**src/rtl/jk_drv_pkg.sv**
```systemverilog
// Shared types and constants for the JK flip-flop excitation driver.
package jk_drv_pkg;

    typedef enum logic [1:0] {
        IDLE  = 2'd0,
        DRIVE = 2'd1,
        WAIT  = 2'd2,
        CHECK = 2'd3
    } state_t;

    localparam logic MODE_SETRST = 1'b0;
    localparam logic MODE_TOGGLE = 1'b1;

endpackage

```
**src/rtl/jk_excite.sv**
```systemverilog
// Combinational J/K excitation: which inputs move each flip-flop from q to target.
module jk_excite #(
    parameter int WIDTH = 4
) (
    input  logic [WIDTH-1:0] target,
    input  logic [WIDTH-1:0] q,
    input  logic             mode,
    output logic [WIDTH-1:0] j,
    output logic [WIDTH-1:0] k
);
    import jk_drv_pkg::*;

    always_comb begin
        if (mode == MODE_TOGGLE) begin
            j = target ^ q;
            k = target ^ q;
        end else begin
            j = target & ~q;
            k = ~target & q;
        end
    end

endmodule

```
**src/rtl/jk_excite_driver.sv**
```systemverilog
// Controller for a bank of JK flip-flops: drive one cycle, settle, verify Q, retry on mismatch.
module jk_excite_driver #(
    parameter int WIDTH     = 4,
    parameter int SETTLE    = 1,
    parameter int MAX_RETRY = 3,
    localparam int RW       = (MAX_RETRY > 0) ? $clog2(MAX_RETRY + 1) : 1
) (
    input  logic             clk,
    input  logic             reset,
    input  logic             req_valid,
    output logic             req_ready,
    input  logic [WIDTH-1:0] req_target,
    input  logic             req_mode,
    input  logic [WIDTH-1:0] q_fb,
    output logic [WIDTH-1:0] j,
    output logic [WIDTH-1:0] k,
    output logic             busy,
    output logic             done,
    output logic             err,
    output logic [RW-1:0]    retry_cnt
);
    import jk_drv_pkg::*;

    localparam int CW = $clog2(SETTLE + 1);

    state_t           state, state_nxt;
    logic [WIDTH-1:0] target, target_nxt;
    logic             mode, mode_nxt;
    logic [CW-1:0]    settle, settle_nxt;
    logic [RW-1:0]    retry_nxt;
    logic [WIDTH-1:0] j_nxt, k_nxt;
    logic             done_nxt, err_nxt;
    logic [WIDTH-1:0] exc_target, exc_j, exc_k;
    logic             exc_mode;

    // Accept loads from the live request; retries reload from the captured one.
    assign exc_target = (state == IDLE) ? req_target : target;
    assign exc_mode   = (state == IDLE) ? req_mode   : mode;

    jk_excite #(.WIDTH(WIDTH)) u_excite (
        .target (exc_target),
        .q      (q_fb),
        .mode   (exc_mode),
        .j      (exc_j),
        .k      (exc_k)
    );

    assign req_ready = (state == IDLE);
    assign busy      = (state != IDLE);

    always_comb begin
        state_nxt  = state;
        target_nxt = target;
        mode_nxt   = mode;
        settle_nxt = settle;
        retry_nxt  = retry_cnt;
        j_nxt      = '0;
        k_nxt      = '0;
        done_nxt   = 1'b0;
        err_nxt    = 1'b0;
        case (state)
            IDLE: begin
                if (req_valid) begin
                    target_nxt = req_target;
                    mode_nxt   = req_mode;
                    retry_nxt  = '0;
                    j_nxt      = exc_j;
                    k_nxt      = exc_k;
                    state_nxt  = DRIVE;
                end
            end
            DRIVE: begin
                settle_nxt = CW'(SETTLE);
                state_nxt  = WAIT;
            end
            WAIT: begin
                settle_nxt = settle - 1'b1;
                if (settle == CW'(1)) state_nxt = CHECK;
            end
            CHECK: begin
                if (q_fb == target) begin
                    done_nxt  = 1'b1;
                    state_nxt = IDLE;
                end else if (retry_cnt < RW'(MAX_RETRY)) begin
                    retry_nxt = retry_cnt + 1'b1;
                    j_nxt     = exc_j;
                    k_nxt     = exc_k;
                    state_nxt = DRIVE;
                end else begin
                    err_nxt   = 1'b1;
                    state_nxt = IDLE;
                end
            end
            default: state_nxt = IDLE;
        endcase
    end

    always_ff @(posedge clk or negedge reset) begin
        if (!reset) state <= IDLE;
        else        state <= state_nxt;
    end

    always_ff @(posedge clk or negedge reset) begin
        if (!reset) begin
            target    <= '0;
            mode      <= MODE_SETRST;
            settle    <= '0;
            retry_cnt <= '0;
            j         <= '0;
            k         <= '0;
            done      <= 1'b0;
            err       <= 1'b0;
        end else begin
            target    <= target_nxt;
            mode      <= mode_nxt;
            settle    <= settle_nxt;
            retry_cnt <= retry_nxt;
            j         <= j_nxt;
            k         <= k_nxt;
            done      <= done_nxt;
            err       <= err_nxt;
        end
    end

endmodule

```
**config.mk**
```make
export PLATFORM = asap7
export DESIGN_NAME = jk_excite_driver
export DESIGN_NICKNAME = d
export VERILOG_FILES = /design/src/rtl/jk_drv_pkg.sv /design/src/rtl/jk_excite.sv /design/src/rtl/jk_excite_driver.sv
export SDC_FILE = /design/constraint.sdc
export NUM_CORES = 1
export LEC_CHECK = 0
export BUFFER_PORTS_ARGS = -buffer_cell BUFx3_ASAP7_75t_R
export CAP_MARGIN = 20
export CELL_PAD_IN_SITES_DETAIL_PLACEMENT = 0
export CELL_PAD_IN_SITES_GLOBAL_PLACEMENT = 1
export CORE_ASPECT_RATIO = 0.8
export CORE_MARGIN = 0.5
export CORE_UTILIZATION = 30
export CORNER = TC
export CTS_CLUSTER_SIZE = 10
export DETAILED_ROUTE_END_ITERATION = 12
export HOLD_SLACK_MARGIN = 15.0
export PLACE_DENSITY_LB_ADDON = 0.1
export SETUP_SLACK_MARGIN = 2.0
export SLEW_MARGIN = 10
export SYNTH_ARGS = -nofsm -noshare
export SYNTH_HDL_FRONTEND = slang
export SYNTH_SLANG_ARGS = --single-unit
export TNS_END_PERCENT = 50
```
**constraint.sdc**
```tcl
# times in ps, capacitances in fF
create_clock -name clk -period 410 [get_ports clk]
set_clock_uncertainty 15 [all_clocks]
set_input_delay 41 -clock clk [delete_from_list [all_inputs] [get_ports clk]]
set_output_delay 41 -clock clk [all_outputs]
set_load 0.5 [all_outputs]
```
==> results of run 1 <==
critical path: cells and delay by family (launching register included):
kind | cells | cell delay [ps]
buffers and inverters | 2 | 37
DFF | 1 | 107
and+or+nand+nor | 1 | 54
kinds of logic after synthesis:
group,after synthesis
and+or+nand+nor,35
AOI/OAI and AO/OA,32
other,1
buffers and inverters,28
xor gates and xnor gates,5
DFF,20
cells in the final DEF (no fill, tap or decap), drive strengths merged:
master	n
BUF	47
INV	25
DFFASRHQN	20
TIEHI	20
OA21	13
AO21	9
NOR2	8
AND3	8
AND2	6
XNOR2	4
NAND2	4
OAI21	3
OR2	3
AOI21	2
AO32	2
OA211	2
AND4	2
OR3	2
OR4	1
XOR2	1
OAI22	1
NAND3	1
layer usage:
layer	vias up	share of wire, %
M1	488	-
M4	18	6.4
M6	0	0
M3	49	47
M7	-	0
M5	0	2.4
M2	652	44
layout make-up:
class	instances	area (um2)	share of cell area (%)
timing repair buffer	44	3.60	16.1
tap	48	1.40	6.27
sequential	20	7.58	34.0
clock buffer	3	0.219	0.980
inverter	24	1.11	4.97
multi-input combinational	72	7.45	33.4
tie	20	0.875	3.92
clock inverter	1	0.0729	0.327
where the power goes:
part | switching [uW] | internal (uW)
Clock | 19.0 | 8.63
Sequential | 24.8 | 85.8
Combinational | 80.6 | 97.0
sequential cells by signal (all words and copies together) (netlist names):
register and cells:
done 1, k 4, target 4, err 1, retry_cnt 2, state 2, mode 1, settle 1
j 4
per-stage QoR:
| step | cells | total power (uW) |
|---|---|---|
| 5_1_grt | 232 | 330 |
| 3_5_place_dp | 211 | 289 |
| 2_1_floorplan | 140 | 251 |
| 3_3_place_gp | 211 | 288 |
| 4_1_cts | 232 | 319 |
| 6_report | 232 | 316 |
worst max path at each step:
stage | slack (ps) | end | startpoint
final | 107 | req_ready | state[0]$_DFFE_PN0P_
after global routing | 95 | req_ready | state[0]$_DFFE_PN0P_
after CTS | 104 | req_ready | state[0]$_DFFE_PN0P_
after detailed placement | 111 | j[0]$_DFF_PN0_ | state[0]$_DFFE_PN0P_
after global placement | 117 | j[0]$_DFF_PN0_ | state[0]$_DFFE_PN0P_
after floorplan | 151 | k[2]$_DFF_PN0_ | target[0]$_DFFE_PN0P_
timing repair:
| action | in CTS | in global routing |
|---|---|---|
| gates resized for setup | 0 | 0 |
| setup buffers | 0 | 0 |
| hold buffers | 17 | 0 |
| hold endpoints to repair | 34 | 0 |
==> impl_metrics.py, run 1 <==
metrics = {
    "drt": {
        "ant_nets": 0,
        "wl_m3_um": 138,
        "drt-initial-drc-count": 23,
        "drc": 0,
        "vias": 1207,
        "wl_per_cell_um": 1.27,
        "drt_first_pass_iters": 2,
        "wl_m4_um": 19,
        "routed_wl_um": 295,
        "wl_m2_um": 130,
        "via_per_inst": 5.20,
    },
    "run_status": {
        "status": "complete, no violations",
    },
    "global_routing": {
        "globalRoutem4Util_pct": 2.41,
        "use_m2_pct": 12.9,
        "m3_usage_pct": 10.6,
        "track_usage_pct": 5.55,
        "grt_pass1_wl_um": 484,
        "grt_start_max_net_pins": 21,
        "gr-total-overflow": 0,
        "grt_pass1_vias": 1088,
        "globalRoute.busiestLayer": "M2",
    },
    "cts": {
        "htree_num_levels": 1,
        "clkSlewWorstSetupHoldPaths_ps": 38,
        "cts_root_buf": "BUFx2",
        "cts_tree": "done",
        "insertion_delay_ps": 48,
        "clock_sinks": 20,
        "clockBufferDepth": 2,
        "numCtsBuffers": 3,
    },
    "synthesis": {
        "async_reset_ff_share_pct": 100,
        "synth_compound_area_share_pct": 20.0,
        "synthTopCellsByCount": "INVx1, DFFASRHQNx1, OA21x2, AO21x1",
        "synthXorXnorAreaFrac_pct": 5.20,
        "synthSimpleGateAreaFrac_pct": 19.8,
        "ys.flop_type": "DFFASRHQNx1",
        "seq_area_frac_synth_pct": 45.8,
        "syn_inst": 121,
        "synthAdderAreaFrac_pct": 0,
        "synthTopCellsByArea": "DFFASRHQNx1, OA21x2, INVx1, AO21x1, AND3x1",
        "netlist.top_cell.by_area": "DFFASRHQNx1",
        "ys_ff_latch": 20,
        "synth.avg_cell_area_um2": 0.137,
        "ys_types": 26,
        "netlist_area_um2": 16.5,
        "synth.most_common_cell": "INVx1",
        "synth_comb_area_leader": "compound AO/OA/AOI/OAI gates",
        "ys_warn_count": 1,
        "synth_top_area_share_pct": 45.8,
    },
    "timing": {
        "tightest_slew_ps": 106,
        "max_freq_mhz": 3300,
        "finalHoldViolCount": 0,
        "fin_tns_setup_ps": 0,
        "period_needed_ps": 303,
        "fin_crit_sh_pct": 73.9,
        "setup_slack_ps": 107,
        "rsz0062_at_grt": "false",
        "slew_viol_final": 0,
        "setup_viol": 0,
        "slew_headroom_pct": 66.8,
        "timing.hold.ws_ps": 23.1,
    },
    "place": {
        "post-place-ws_ps": 111,
        "post-dp-hpwl_um": 227,
        "routabilityCongestion": 0.485,
        "place_area_um2": 20.8,
        "portBuffers": 25,
    },
    "cells_and_area": {
        "area_delta_synth_final_pct": 34.8,
        "drive_above_1_share_pct": 41.3,
        "num-fill-cells": 296,
        "final_area_um2": 22.3,
        "n_antenna_cell": 0,
        "fin_nets": 197,
        "utilization_pct": 41.7,
    },
    "job": {
        "maxCapViolations": 0,
    },
    "min_path": {
        "hold_class": "primary input to flip-flop",
        "hp-start": "q_fb[2]",
        "worstHoldPathCells": 4,
        "holdPathEnd": "j[2]$_DFF_PN0_",
    },
    "floorplan": {
        "row_count": 24,
        "die_w_um": 9.30,
        "start_util_pct": 30.9,
        "dieArea_um2": 71.1,
        "ioPinCount": 26,
        "core_um2": 53.5,
        "die_h_um": 7.64,
    },
    "worst_setup_path": {
        "path_class": "flip-flop to output port",
        "end_kind": "output port",
        "path_max_fanout": 12,
        "r2r-start": "state[0]$_DFFE_PN0P_",
        "reg2reg_depth": 5,
        "r2r-end": "j[0]$_DFF_PN0_",
        "slowest_delay_ps": 107,
        "crit_slowest_cell": "DFFASRHQNx1",
        "crit_required_ps": 354,
        "arrival_ps": 247,
        "path_cells": "NAND2x2 -> INVx5 -> BUFx3",
        "r2r_slack_ps": 109,
        "startpoint_type": "flip-flop",
    },
    "power": {
        "ir_drop_v": 0.00242,
        "power_density_nw_per_um2": 14200,
        "power_leakage_uw": 0.0155,
    },
}
No activity file was read; power rests on OpenSTA's default activity.
==> run 2: changes to the inputs <==
ABC_AREA = 1   (was unset)
clock period = 313 ps   (was 410 ps; I/O delays follow)
==> run 2 against run 1 <==
Non-clock buffer count up 1. First-iteration DRC count down 100%. Largest power group unchanged. Critical endpoint is now k[0]$_DFF_PN0_. Routed wire length down 10%. Synthesized area up 6.8%. Largest cell class is now multi-input combinational cells. Count of clock-buffer cells in the layout unchanged.
==> impl_metrics.py, run 2 <==
metrics = {
    "run_status": {
        "status": "complete, no violations",
    },
    "cts": {
        "numCtsBuffers": 3,
        "cts_setup_buffers": 0,
        "clkSlewWorstSetupHoldPaths_ps": 36,
        "ctsHoldBuffers": 19,
        "cts_root_buf": "BUFx2",
        "cts_tree": "done",
        "insertion_delay_ps": 47,
        "htree_num_levels": 1,
        "clock_sinks": 20,
        "ctsResizeCount": 0,
        "clockBufferDepth": 2,
    },
    "synthesis": {
        "async_reset_ff_share_pct": 100,
        "netlist.top_cell.by_area": "DFFASRHQNx1",
        "synth.most_common_cell": "DFFASRHQNx1",
        "synthTopCellsByCount": "DFFASRHQNx1, INVx1, NOR2x1, AOI21x1, NOR2x2",
        "seq_area_frac_synth_pct": 42.9,
        "ys_types": 23,
        "syn_inst": 120,
        "ys.flop_type": "DFFASRHQNx1",
        "synthTopCellsByArea": "DFFASRHQNx1, NOR2x2, AOI21x1, NOR2x1, INVx1",
        "ys_ff_latch": 20,
        "synth_top_area_share_pct": 42.9,
        "synth.avg_cell_area_um2": 0.147,
        "netlist_area_um2": 17.7,
        "ys_warn_count": 1,
    },
    "cells_and_area": {
        "reg_top3": "j x4, k x4, target x4",
        "fin_nets": 198,
        "area_delta_synth_final_pct": 32.6,
        "layout_commonest_cell": "BUFx3",
        "drive_above_1_share_pct": 42.2,
        "n_antenna_cell": 0,
        "num-fill-cells": 317,
        "layout_common_cells": "BUFx3, BUFx2, DFFASRHQNx1, TIEHIx1, INVx1",
    },
    "min_path": {
        "worstHoldPathCells": 5,
        "holdPathEnd": "j[3]$_DFF_PN0_",
        "hold_class": "primary input to flip-flop",
        "hp-start": "q_fb[3]",
    },
    "worst_setup_path": {
        "path_class": "flip-flop to flip-flop",
        "r2r-start": "state[1]$_DFFE_PN0P_",
        "startpoint": "state[1]$_DFFE_PN0P_",
        "path_max_fanout": 7,
        "slowest_delay_ps": 98,
        "crit_required_ps": 329,
        "worst-path-buf-inv": 1,
        "critPathTopFamily": "flip-flops",
        "path_cells": "AND2x4 -> NOR2x1 -> AOI21x1 -> INVx1 -> AOI21x1 -> NOR2x2",
        "arrival_ps": 296,
        "cpMostUsedCell": "AOI21x1",
        "startpoint_type": "flip-flop",
        "r2r-end": "k[0]$_DFF_PN0_",
        "reg2reg_depth": 6,
        "crit_slowest_cell": "DFFASRHQNx1",
        "end_kind": "flip-flop",
        "r2r_slack_ps": 32,
    },
    "timing": {
        "setup_slack_ps": 32.1,
        "fin_crit_sh_pct": 89.7,
        "fin_tns_setup_ps": 0,
        "finalHoldViolCount": 0,
        "tightest_slew_ps": 87.1,
        "slew_viol_final": 0,
        "max_freq_mhz": 3560,
        "period_needed_ps": 281,
        "slew_headroom_pct": 72.8,
        "rsz0062_at_grt": "false",
        "setup_viol": 0,
    },
    "floorplan": {
        "core_um2": 57.6,
        "die_w_um": 9.58,
        "ioPinCount": 26,
        "die_h_um": 7.86,
        "row_count": 25,
        "dieArea_um2": 75.3,
        "start_util_pct": 30.7,
    },
    "drt": {
        "vias": 1162,
        "via_per_inst": 4.94,
        "routed_wl_um": 265,
        "ant_nets": 0,
        "drc": 0,
        "drt-initial-drc-count": 0,
        "wl_per_cell_um": 1.13,
        "drt_first_pass_iters": 1,
    },
    "place": {
        "post-dp-hpwl_um": 220,
        "post-place-ws_ps": 32.8,
        "portBuffers": 25,
        "routabilityCongestion": 0.495,
    },
    "global_routing": {
        "track_usage_pct": 5.09,
        "grt_pass1_vias": 1118,
        "grt_start_max_net_pins": 21,
        "gr-total-overflow": 0,
        "grt_pass1_wl_um": 471,
    },
    "job": {
        "maxCapViolations": 0,
    },
    "power": {
        "power_leakage_uw": 0.0154,
        "power_density_nw_per_um2": 19800,
        "ir_drop_v": 0.00318,
    },
}
[run 2: worst max-delay path by stage]
stage / end / slack [ps] / depth (start not counted)
after floorplan: j[0]$_DFF_PN0_ / 55 / 7
after global placement: j[0]$_DFF_PN0_ / 35 / 6
after detailed placement: k[0]$_DFF_PN0_ / 33 / 6
after CTS: k[0]$_DFF_PN0_ / 28 / 6
after global routing: j[0]$_DFF_PN0_ / 19 / 6
final: k[0]$_DFF_PN0_ / 32 / 6
[run 2: cells by family after synthesis]
kind of cell / count (synthesis) / share of synthesized area [%]
flip-flops: 20 / 42.9
AO/OA/AOI/OAI: 29 / 17.6
XOR/XNOR: 4 / 3.63
AND/OR/NAND/NOR: 43 / 27.6
buffers and inverters: 23 / 8.00
other: 1 / 0.248
[run 2: final cells by class]
| cell class | count | area, um2 | share of cell area [%] |
|---|---|---|---|
| clock inverters | 1 | 0.0729 | 0.311 |
| well taps | 50 | 1.46 | 6.22 |
| inverters | 20 | 0.933 | 3.98 |
| multi-input cells | 76 | 8.63 | 36.8 |
| flip-flops and latches | 20 | 7.58 | 32.4 |
| clock buffers | 3 | 0.219 | 0.933 |
| repair buffers | 45 | 3.66 | 15.6 |
| tie cells | 20 | 0.875 | 3.73 |
[run 2: stage by stage]
step	util, %	cells	hold WS [ps]	instance area (um2)	total power (uW)
final	40.7	235	16.4	23.4	465
after global routing	40.7	235	15.3	23.4	489
after CTS	40.7	235	15.1	23.4	471
after detailed placement	37.8	212	23.5	21.8	432
after global placement	37.8	212	23.0	21.8	431
after floorplan	-	139	-4.86	18.5	389
[run 2: metal layers]
layer	wire [um]	global-route usage (%)
M5	9	1.49
M6	0	0
M4	14	1.95
M7	0	0
M3	123	9.33
M2	118	12.1
[run 2: power by group]
group	internal [uW]	switching (uW)	total [uW]
combinational	127	159	286
sequential	114	29.5	144
clock	11.3	23.8	35.1
[run 2: tightest hold or removal path: cells and delay by family]
kind	cells	cell delay, ps
simple gates	2	25
buf+inv	2	31
compound gates	1	12
==> run 3: changes to the inputs <==
BUFFER_PORTS_ARGS = unset   (was -buffer_cell BUFx3_ASAP7_75t_R)
CELL_PAD_IN_SITES_DETAIL_PLACEMENT = 1   (was 0)
DONT_BUFFER_PORTS = 1   (was unset)
clock period = 290 ps   (was 313 ps; I/O delays follow)
==> run 3 against run 2 <==
Global-route usage grew 0.57 points. Final cell count down 1.7%. Fmax grew 4.2%. Critical path depth up 1. Sequential cell count unchanged.
==> impl_metrics.py, run 3 (same netlist as run 2, synthesis figures left out) <==
metrics = {
    "run_status": {
        "status": "complete, no violations",
    },
    "global_routing": {
        "grt_pass1_wl_um": 520,
        "m3_usage_pct": 11.6,
        "grt_start_max_net_pins": 21,
        "globalRoute.busiestLayer": "M2",
        "track_usage_pct": 5.66,
        "grt_pass1_vias": 1217,
        "globalRoutem4Util_pct": 2.40,
        "use_m2_pct": 12.4,
        "gr-total-overflow": 0,
    },
    "drt": {
        "drc": 0,
        "via_per_inst": 4.94,
        "wl_per_cell_um": 1.31,
        "drt-initial-drc-count": 17,
        "routed_wl_um": 302,
        "drt_first_pass_iters": 2,
        "ant_nets": 0,
        "vias": 1141,
    },
    "power": {
        "ir_drop_v": 0.00342,
        "power_leakage_uw": 0.0139,
        "total_power_uw": 510,
        "power_density_nw_per_um2": 22200,
    },
    "timing": {
        "period_needed_ps": 269,
        "max_freq_mhz": 3710,
        "slew_headroom_pct": 73.0,
        "fin_crit_sh_pct": 92.9,
        "fin_tns_setup_ps": 0,
        "finalHoldViolCount": 0,
        "tightest_slew_ps": 86.4,
        "rsz0062_at_grt": "false",
        "slew_viol_final": 0,
        "setup_viol": 0,
        "setup_slack_ps": 20.5,
    },
    "cells_and_area": {
        "drive_above_1_share_pct": 40.9,
        "final-instance-count-excl-fill": 231,
        "layout_commonest_cell": "BUFx2",
        "layout_common_cells": "BUFx2, DFFASRHQNx1, TIEHIx1",
        "fin_nets": 194,
        "n_antenna_cell": 0,
        "area_delta_synth_final_pct": 29.8,
        "reg_top3": "j x4, k x4, target x4",
    },
    "worst_setup_path": {
        "worst-path-buf-inv": 2,
        "path_class": "flip-flop to flip-flop",
        "r2r-start": "state[1]$_DFFE_PN0P_",
        "critPathTopFamily": "flip-flops",
        "end_kind": "flip-flop",
        "arrival_ps": 286,
        "slowest_delay_ps": 72,
        "startpoint_type": "flip-flop",
        "startpoint": "state[1]$_DFFE_PN0P_",
        "path_max_fanout": 8,
        "crit_required_ps": 306,
        "crit_slowest_cell": "DFFASRHQNx1",
        "path_cells": "BUFx6f -> NOR2x2 -> OA21x2 -> NOR2x2 -> AOI21x1 -> INVx5 -> NOR2x2",
        "cpMostUsedCell": "NOR2x2",
    },
    "cts": {
        "insertion_delay_ps": 48,
        "cts_root_buf": "BUFx2",
        "cts_tree": "done",
        "clkSlewWorstSetupHoldPaths_ps": 36,
        "htree_num_levels": 1,
        "ctsResizeCount": 0,
        "numCtsBuffers": 3,
        "clockBufferDepth": 2,
        "clock_sinks": 20,
    },
    "floorplan": {
        "dieArea_um2": 75.3,
        "die_h_um": 7.86,
        "core_um2": 57.6,
        "ioPinCount": 26,
        "row_count": 25,
        "start_util_pct": 30.7,
        "die_w_um": 9.58,
    },
    "job": {
        "maxCapViolations": 0,
    },
    "place": {
        "dp_cells": 188,
        "post-place-ws_ps": 10.3,
        "post-dp-hpwl_um": 229,
        "routabilityCongestion": 0.481,
        "portBuffers": 0,
    },
    "min_path": {
        "hold_class": "primary input to flip-flop",
        "hp-start": "req_target[0]",
    },
}
==> run 3: cell types whose count changed in the layout (fill, tap and decap cells not counted) <==
cell    before  now
BUFx2       22   40
BUFx6f       0    2
BUFx3       26    2
==> run 3: area by class of cell <==
| type | count | area (um2) |
|---|---|---|
| clock buffers | 3 | 0.219 |
| clock inverters | 1 | 0.0729 |
| fillers | 365 | 34.7 |
| inverters | 20 | 0.933 |
| multi-input cells | 76 | 8.63 |
| flip-flops and latches | 20 | 7.58 |
| well taps | 50 | 1.46 |
| tie cells | 20 | 0.875 |
| repair buffers | 41 | 3.16 |
==> run 3: what timing repair did <==
action                     CTS  global route
setup endpoints to repair    0             6
setup buffers                0             2
hold buffers                37             0
hold endpoints to repair    36             0
==> run 3: path summary, 6_finish.rpt <==
| kind | end | depth (start not counted) | slack, ps |
|---|---|---|---|
| worst min-delay path | target[0]$_DFFE_PN0P_ | 4 | 17 |
| worst max register to register | j[0]$_DFF_PN0_ | 7 | 21 |
| min in group asynchronous | target[1]$_DFFE_PN0P_ | 4 | 20 |
| worst max-delay path | j[0]$_DFF_PN0_ | 7 | 21 |
| max in group asynchronous | k[2]$_DFF_PN0_ | 4 | 215 |
| worst min register to register | settle$_DFFE_PN0P_ | 1 | 51 |
==> run 3: power breakdown <==
group	switching, uW	internal, uW	leakage [uW]
Clock	26.3	12.2	0.000281
Sequential	19.7	123	0.00321
Combinational	188	141	0.0104
==> run 3: worst register-to-register path, stage by stage (launching register included) <==
cell         delay (ps)
DFFASRHQNx1          72
BUFx6f               28
NOR2x2               14
OA21x2               33
NOR2x2               16
AOI21x1              32
INVx5                28
NOR2x2               16
==> run 3: metrics by stage <==
stage | hold WS [ps] | instance area, um2 | utilization [%]
finish | 16.7 | 22.9 | 39.8
CTS | 15.2 | 22.6 | 39.3
global route | 15.6 | 22.9 | 39.8
global placement | -6.80 | 19.7 | 34.1
floorplan | -7.16 | 18.5 | -
detailed placement | -6.80 | 19.7 | 34.1
==> run 3: per-layer routing <==
metal	share of wire (%)	routed length [um]	vias up
M7	0	0	-
M6	0	0	0
M5	2.0	6	0
M4	7.0	21	15
M3	50	152	42
M2	40	121	609
M1	-	-	475
